===== config.mk =====
export PLATFORM = asap7
export DESIGN_NAME = rr_port_scheduler_flat
export DESIGN_NICKNAME = d
export VERILOG_FILES = /design/src/rtl/rr_port_scheduler_if.sv /design/src/rtl/rr_port_scheduler.sv /design/src/flat_wrapper.sv
export SDC_FILE = /design/constraint.sdc
export NUM_CORES = 1
export LEC_CHECK = 0
export BUFFER_PORTS_ARGS = -buffer_cell BUFx3_ASAP7_75t_R
export CAP_MARGIN = 20
export CORE_MARGIN = 1.5
export CORE_UTILIZATION = 61
export CORNER = WC
export DETAILED_ROUTE_END_ITERATION = 8
export PLACE_DENSITY = 0.85
export SLEW_MARGIN = 10
export SYNTH_ARGS = -nofsm -noshare
export SYNTH_HDL_FRONTEND = slang
export SYNTH_SLANG_ARGS = --single-unit

===== constraint.sdc =====
# times in ps, capacitances in fF
create_clock -name clk -period 835 [get_ports clk]
set_input_delay 83.5 -clock clk [delete_from_list [all_inputs] [get_ports clk]]
set_output_delay 83.5 -clock clk [all_outputs]
set_load 10 [all_outputs]

===== src/rtl/rr_port_scheduler_if.sv =====
// rtl/rr_port_scheduler_if.sv - requester/resource handshake bundle for rr_port_scheduler
interface rr_port_scheduler_if #(
  parameter int NREQ = 8
);
  logic            ce;
  logic [NREQ-1:0] req;
  logic [NREQ-1:0] lock;
  logic            rdy;
  logic            done;
  logic [NREQ-1:0] gnt;
  logic [3:0]      gnt_enc;
  logic            gnt_vld;
  logic            start;
  logic            tmo;
  logic [3:0]      tmo_id;
  logic            busy;

  // Requesters/resource side drives requests and completion.
  modport master (
    output ce, req, lock, rdy, done,
    input  gnt, gnt_enc, gnt_vld, start, tmo, tmo_id, busy
  );

  // Scheduler side.
  modport slave (
    input  ce, req, lock, rdy, done,
    output gnt, gnt_enc, gnt_vld, start, tmo, tmo_id, busy
  );
endinterface


===== src/rtl/rr_port_scheduler.sv =====
// rtl/rr_port_scheduler.sv - round-robin transaction scheduler with lock chaining and watchdog
module rr_port_scheduler #(
  parameter int NREQ  = 8,
  parameter int TMO   = 255,
  parameter int TMO_W = 8
) (
  input logic               clk,
  input logic               rst_n,
  rr_port_scheduler_if.slave bus
);

  typedef enum logic [1:0] {
    IDLE     = 2'd0,
    BUSY     = 2'd1,
    LOCKWAIT = 2'd2
  } state_t;

  // Last watchdog count before expiry; the tmo pulse lands TMO cycles after start.
  localparam logic [TMO_W-1:0] LP_TMO_LAST = TMO_W'((TMO == 0) ? 0 : TMO - 1);

  state_t            r_state;
  logic [2:0]        r_ptr;
  logic [TMO_W-1:0]  r_wdog;
  logic [NREQ-1:0]   r_gnt;
  logic [3:0]        r_gnt_enc;
  logic              r_gnt_vld;
  logic              r_start;
  logic              r_tmo;
  logic [3:0]        r_tmo_id;
  logic              r_busy;

  logic [7:0]        w_req_ext;
  logic [7:0]        w_lock_ext;
  logic [2:0]        w_win;
  logic              w_any;
  logic [2:0]        w_own;
  logic [2:0]        w_ptr_nxt;
  logic              w_tmo_hit;

  // Wrap an index in [0, 2*NREQ) back into [0, NREQ).
  function automatic logic [2:0] f_wrap(input int a);
    int s;
    s = a;
    if (s >= NREQ) s = s - NREQ;
    return s[2:0];
  endfunction

  // Absent requesters (index >= NREQ) never request or lock.
  for (genvar gi = 0; gi < 8; gi++) begin : g_ext
    if (gi < NREQ) begin : g_real
      assign w_req_ext[gi]  = bus.req[gi];
      assign w_lock_ext[gi] = bus.lock[gi];
    end else begin : g_tie
      assign w_req_ext[gi]  = 1'b0;
      assign w_lock_ext[gi] = 1'b0;
    end
  end

  assign w_own     = r_gnt_enc[2:0];
  assign w_ptr_nxt = f_wrap(int'(w_own) + 1);
  assign w_tmo_hit = (TMO != 0) && (r_wdog == LP_TMO_LAST);

  // First requester found scanning upward from the round-robin pointer.
  always_comb begin
    w_win = '0;
    w_any = 1'b0;
    for (int i = 0; i < NREQ; i++) begin
      if (!w_any && w_req_ext[f_wrap(int'(r_ptr) + i)]) begin
        w_win = f_wrap(int'(r_ptr) + i);
        w_any = 1'b1;
      end
    end
  end

  // Grant FSM with registered outputs; a grant ends by done, lock-chain release or watchdog.
  always_ff @(posedge clk or negedge rst_n) begin
    if (!rst_n) begin
      r_state   <= IDLE;
      r_ptr     <= '0;
      r_wdog    <= '0;
      r_gnt     <= '0;
      r_gnt_enc <= '0;
      r_gnt_vld <= 1'b0;
      r_start   <= 1'b0;
      r_tmo     <= 1'b0;
      r_tmo_id  <= '0;
      r_busy    <= 1'b0;
    end else begin
      r_start <= 1'b0;
      r_tmo   <= 1'b0;
      case (r_state)
        IDLE: begin
          if (bus.ce && bus.rdy && w_any) begin
            r_state   <= BUSY;
            r_gnt     <= NREQ'(1) << w_win;
            r_gnt_enc <= {1'b0, w_win};
            r_gnt_vld <= 1'b1;
            r_start   <= 1'b1;
            r_wdog    <= '0;
            r_busy    <= 1'b1;
          end
        end
        BUSY: begin
          if (bus.done) begin
            if (w_lock_ext[w_own] && w_req_ext[w_own]) begin
              r_state <= LOCKWAIT;
            end else begin
              r_state   <= IDLE;
              r_gnt     <= '0;
              r_gnt_enc <= '0;
              r_gnt_vld <= 1'b0;
              r_busy    <= 1'b0;
              r_ptr     <= w_ptr_nxt;
            end
          end else if (w_tmo_hit) begin
            r_tmo     <= 1'b1;
            r_tmo_id  <= r_gnt_enc;
            r_state   <= IDLE;
            r_gnt     <= '0;
            r_gnt_enc <= '0;
            r_gnt_vld <= 1'b0;
            r_busy    <= 1'b0;
            r_ptr     <= w_ptr_nxt;
          end else begin
            r_wdog <= r_wdog + TMO_W'(1);
          end
        end
        LOCKWAIT: begin
          if (!w_req_ext[w_own]) begin
            r_state   <= IDLE;
            r_gnt     <= '0;
            r_gnt_enc <= '0;
            r_gnt_vld <= 1'b0;
            r_busy    <= 1'b0;
            r_ptr     <= w_ptr_nxt;
          end else if (bus.ce && bus.rdy) begin
            r_state <= BUSY;
            r_start <= 1'b1;
            r_wdog  <= '0;
          end
        end
        default: begin
          r_state <= IDLE;
        end
      endcase
    end
  end

  assign bus.gnt     = r_gnt;
  assign bus.gnt_enc = r_gnt_enc;
  assign bus.gnt_vld = r_gnt_vld;
  assign bus.start   = r_start;
  assign bus.tmo     = r_tmo;
  assign bus.tmo_id  = r_tmo_id;
  assign bus.busy    = r_busy;

endmodule


===== src/flat_wrapper.sv =====
// flat-port wrapper written by rule: the top's interface ports become plain ports
module rr_port_scheduler_flat 
#(
  parameter int NREQ  = 8,
  parameter int TMO   = 255,
  parameter int TMO_W = 8
)
  (clk, rst_n, bus_ce, bus_req, bus_lock, bus_rdy, bus_done, bus_gnt, bus_gnt_enc, bus_gnt_vld, bus_start, bus_tmo, bus_tmo_id, bus_busy);
  rr_port_scheduler_if #(.NREQ(NREQ)) bus_i ();
  input logic clk;
  input logic rst_n;
  input wire logic [$bits(bus_i.ce)-1:0] bus_ce;
  input wire logic [$bits(bus_i.req)-1:0] bus_req;
  input wire logic [$bits(bus_i.lock)-1:0] bus_lock;
  input wire logic [$bits(bus_i.rdy)-1:0] bus_rdy;
  input wire logic [$bits(bus_i.done)-1:0] bus_done;
  output wire logic [$bits(bus_i.gnt)-1:0] bus_gnt;
  output wire logic [$bits(bus_i.gnt_enc)-1:0] bus_gnt_enc;
  output wire logic [$bits(bus_i.gnt_vld)-1:0] bus_gnt_vld;
  output wire logic [$bits(bus_i.start)-1:0] bus_start;
  output wire logic [$bits(bus_i.tmo)-1:0] bus_tmo;
  output wire logic [$bits(bus_i.tmo_id)-1:0] bus_tmo_id;
  output wire logic [$bits(bus_i.busy)-1:0] bus_busy;
  assign bus_i.ce = bus_ce;
  assign bus_i.req = bus_req;
  assign bus_i.lock = bus_lock;
  assign bus_i.rdy = bus_rdy;
  assign bus_i.done = bus_done;
  assign bus_gnt = bus_i.gnt;
  assign bus_gnt_enc = bus_i.gnt_enc;
  assign bus_gnt_vld = bus_i.gnt_vld;
  assign bus_start = bus_i.start;
  assign bus_tmo = bus_i.tmo;
  assign bus_tmo_id = bus_i.tmo_id;
  assign bus_busy = bus_i.busy;
  rr_port_scheduler #(.NREQ(NREQ), .TMO(TMO), .TMO_W(TMO_W)) u_core (.clk(clk), .rst_n(rst_n), .bus(bus_i));
endmodule

### Word-level counts from Yosys, hierarchy flattened

Index checks and enable logic that the tools add are counted.

* register bits: 32
* logic and storage cells: 172

* $add $sub $neg: 18
* $lt $le $gt $ge: 18
* shifts and indexed selects: 1
* mux-type cells: 88
* reductions and logical operators: 25
* bitwise gates (word level): 1
* equal/unequal tests: 12

Operators with widths (count)
* $mux W8: 10
* $mux W3: 21
* $pmux W8 S3: 2
* $lt A3 B4 Y1 const B: 9
* $ge A4 B4 Y1 const B: 8
* $bmux W1 S3: 10
* $mux W1: 29
* $sub A3 B1 Y3 const B: 9
* $mux W4: 5
* $add A3 B3 Y4 const B: 4
* $mux W2: 6
* $pmux W4 S3: 1
* $logic_and A1 B1 Y1: 10
* $add A3 B1 Y4 const B: 2
* $add A3 B2 Y4 const B: 2
* $add A8 B1 Y8 const B: 1
* $eq A8 B8 Y1 const B: 1
* $shl A1 B3 Y8 const A: 1
* $logic_not A1 Y1: 7
* $ne A2 B1 Y1 const B: 3
* $ne A2 B2 Y1 const B: 3
* $ne A3 B2 Y1 const B: 2
* $pmux W2 S3: 1
* $pmux W3 S2: 1
* 14 further kinds: 15

### Depth between registers and ports, before layout

* word-level depth: 29
* mapped depth: 11
* mapped depth without buffers: 8

### Worst setup path after synthesis

OpenSTA, ideal clock, no wires.

* path type: flip-flop to flip-flop
* from: reg u_core.r_gnt_enc[1], in the netlist u_core.bus.gnt_enc[1]
* to: reg u_core.r_gnt_enc[1], in the netlist u_core.bus.gnt_enc[1]
* arrival: 585.1 ps
* path slack: 216.9 ps
* stages on the path, launching flop included: 11
* setup time: 33.0 ps
* buffers on the path: 3
* cell sequence: DFFASRHQNx1 > BUFx2 > INVx1 > AOI211x1 > OR4x1 > AOI21x1 > AO211x2 > OR2x2 > BUFx6f > AO32x1 > BUFx3

* longest elaborated chain between the ends: 5

RTL lines
* start: declaration: line rr_port_scheduler.sv:25 `logic [3:0] r_gnt_enc;`
* start signal: assignment: line rr_port_scheduler.sv:96 `r_gnt_enc <= {1'b0, w_win};`
* $bmux W1 S3 (on tied branches): line rr_port_scheduler.sv:105, rr_port_scheduler.sv:129
* $mux W1 (on tied branches): line rr_port_scheduler.sv:105, rr_port_scheduler.sv:129
* $logic_and A1 B1 Y1: line rr_port_scheduler.sv:105 `if (w_lock_ext[w_own] && w_req_ext[w_own]) begin`
* $ne A3 B3 Y1 (no line)
* $reduce_and A5 Y1 (no line) *

Every way passes the cells marked *; elsewhere a longest branch is shown, timed or not. The select of a mux whose other input is x is not followed.
A chain may end at the register's enable or synchronous reset.

### Worst setup path in the final report

* from: reg u_core.r_ptr[0]
* to: reg u_core.r_gnt[6], in the netlist u_core.bus.gnt[6]

* longest elaborated chain between the ends: 29

RTL lines
* start: declaration: line rr_port_scheduler.sv:22 `logic [2:0] r_ptr;`
* start signal: assignment: line rr_port_scheduler.sv:113 `r_ptr <= w_ptr_nxt;`
* start signal: assignment: line rr_port_scheduler.sv:123 `r_ptr <= w_ptr_nxt;`
* start signal: assignment: line rr_port_scheduler.sv:135 `r_ptr <= w_ptr_nxt;`
* parallel branches: the longest is 29 deep, another holds $add A3 B1 Y4
* end signal: assignment: line rr_port_scheduler.sv:95 `r_gnt <= NREQ'(1) << w_win;`
* end: declaration: line rr_port_scheduler.sv:24 `logic [NREQ-1:0] r_gnt;`

Parallel ways; which one is timed is not known. The select of a mux whose other input is x is not followed.

==> flow_summary.toml <==
[drt]
drt-total-wl_microns = 786
wire_per_inst_microns = 1.87
ant_nets = 0
route.vias.total = 3106
drtIter0Drc = 71
route.detailed.drc = 0
m3_length_microns = 380
routedLengthm2_microns = 293
wl_m4_microns = 90
dr.pass1.iters = 3
viasPerCell = 7.38

[pwr]
power.leakage_nw = 440
ir_worst_vdd_uv = 2080
pwr_density_cell_nw_per_um2 = 7570

[critical_path]
crit_path_cell_trace = "INVx3 -> OA211x2 -> OR3x1 -> OA211x2 -> AO32x1 -> OR3x1 -> NAND2x1 -> AO32x1"
cp-start-kind = "flop"
cp.buffers_inverters = 1
crit_family = "compound AO/OA/AOI/OAI gates"
reg2reg_from = "u_core.r_ptr[0]$_DFFE_PN0P_"
worstSetupPathType = "flop to flop"
cp_data_arrival_time_ps = 731
slowest_delay_ps = 187
cp_slowest_cell = "DFFASRHQNx1"
crit_start = "u_core.r_ptr[0]$_DFFE_PN0P_"
worstPathRequired_ps = 884
end_kind = "flop"
worstPathMaxFanout = 16

[logic_synthesis]
synthDistinctLibCells = 45
synthAdderAreaFrac_pct = 0
synthXorXnorAreaFrac_pct = 3.66
synth-simple-area-share_pct = 25.2
syn_area_sq_um = 39.8
ys_ff_latch = 30
synth_cells = 312
yosys_warnings = 1
synthFlopType = "DFFASRHQNx1"
avgSynthCellArea_sq_um = 0.128
synth-compound-area-share_pct = 31.5
synth_comb_area_leader = "compound AO/OA/AOI/OAI gates"
seq_area_frac_synth_pct = 28.6
async_flop_share_pct = 100

[worst_hold_path]
hp-class = "primary input to asynchronous set/reset pin"

[clock_network]
insertion_delay_ps = 77
cts.path.max_buffers = 2
cts_buffers = 5
cts-resized-gates = 0
cts_tree = "built"
cts.sinks = 30
cts-root-buf = "BUFx2"
path_clk_slew_ps = 50
h-tree-depth = 2
holdBufCountCts = 0
cts_setup_buffers = 0

[finish]
area_delta_synth_final_pct = 11.6
layout_common_cells = "BUFx3, INVx1, DFFASRHQNx1, TIEHIx1, NAND2x1"
nFillCells = 348
insertedDiodeCount = 0
final_cells = 421
layout_commonest_cell = "BUFx3"
final_nets = 383
drive_above_1_share_pct = 37.2

[sta]
setup_viol = 0
fmax_mhz = 1470
rsz0062_at_grt = "false"
finalCritPeriodShare_pct = 81.7
drv_slew = 0
skew_ps = 8.33
setup_ws_ps = 153
slew-limit-headroom_pct = 28.6
worst_slew_pin_slew_ps = 228
fin_crit_ps = 682
hold_viol_final = 0
fin_setup_tns_ps = 0

[grt]
grt_first_pass_wirelength_mm = 1.28
grt_max_degree = 31
first_global_vias = 2831
gr-total-overflow = 0
track_usage_pct = 7.74

[placed_design]
dp.cells = 413
place_hpwl_microns = 627
io_buffers = 38
place_worst_setup_slack_ps = 164
place_congestion = 0.520

[job]
max-cap-violations = 0

[floorplanning]
fp.dieArea_sq_um = 123
chipHeight_microns = 11.1
start_util_pct = 63.2
die_width_microns = 11.1
num_io_pins = 41
core-area_sq_um = 63.0
rows = 29

[run_status]
status = "finished, final reports clean"
## state kept, by name, indices dropped and copies added, names as in the netlist
name,flops
u_core.bus.tmo,1
u_core.bus.gnt_vld,1
u_core.bus.gnt_enc,3
u_core.bus.tmo_id,3
u_core.r_wdog,8
u_core.r_ptr,3
u_core.r_state,2
u_core.bus.start,1
u_core.bus.gnt,8
## worst paths after layout
| check | to | slack, ps | depth (start not counted) |
|---|---|---|---|
| max in group asynchronous | u_core.r_state[0]$_DFFE_PN0P_ | 779 | 1 |
| min reg2reg | u_core.bus.gnt_vld$_DFFE_PN0P_ | 87 | 1 |
| max reg2reg | u_core.bus.gnt[6]$_DFFE_PN0P_ | 153 | 8 |
| max | u_core.bus.gnt[6]$_DFFE_PN0P_ | 153 | 8 |
| min in group clk | u_core.bus.tmo$_DFF_PN0_ | 30 | 2 |
| min | u_core.bus.tmo_id[0]$_DFFE_PN0P_ | 12 | 1 |
## Yosys cell counts (9+ instances only)
master,n,share of area (%)
AND2x2,16,3.5
OR3x1,20,4.4
AO21x1,19,4.2
OA21x2,16,4.1
NOR2x1,9,2.0
DFFASRHQNx1,30,29
INVx1,33,3.6
OA211x2,19,5.6
NAND2x1,24,5.3
BUFx3,10,2.2
BUFx2,10,1.8
AO32x1,11,3.2
## power breakdown
group	leakage (nW)	internal, mW	switching [mW]
registers	62.9	0.0440	0.0172
logic	363	0.114	0.137
clock network	13.7	0.0123	0.0121
## routing by layer
| metal | global-route usage (%) | vias up | share of wire, % |
|---|---|---|---|
| M6 | 0 | 0 | 0 |
| M7 | 0 | - | 0 |
| M5 | 1.86 | 0 | 2.8 |
| M3 | 15.3 | 208 | 48 |
| M4 | 2.55 | 22 | 11 |
| M1 | - | 1170 | - |
| M2 | 17.9 | 1706 | 37 |
## worst register-to-register path, stage by stage, from the launching register on
cell and delay (ps):
DFFASRHQNx1 187, INVx3 71, OA211x2 83, OR3x1 57, OA211x2 62, AO32x1 56, OR3x1 60, NAND2x1 37
AO32x1 42
## cell type report
class	count	area, sq um	area share (%)
multi-input cells	217	24.0	54.1
flip-flops and latches	30	11.4	25.6
repair buffers	39	3.40	7.64
inverters	37	1.71	3.84
well taps	58	1.69	3.81
tie cells	32	1.40	3.15
clock buffers	7	0.744	1.67
clock inverters	1	0.0875	0.197
## logic make-up (layout without fill, tap and decap cells)
logic type	count (synthesis)	count (layout)
other	2	32
AOI/OAI and AO/OA	102	102
DFF	30	30
buffers and inverters	63	84
xor gates and xnor gates	9	9
and+or+nand+nor	106	106
## through the flow
stage               instance area, sq um  hold slack (ps)  total power [mW]  utilization, %
floorplan                           41.1             55.3             0.295               -
global placement                    43.6             86.6             0.308            69.2
detailed placement                  43.6             88.4             0.311            69.2
CTS                                 44.4             13.9             0.335            70.5
global route                        44.4             9.26             0.348            70.5
finish                              44.4             11.6             0.337            70.5
Note: power is estimated with default switching activity, not from simulation.
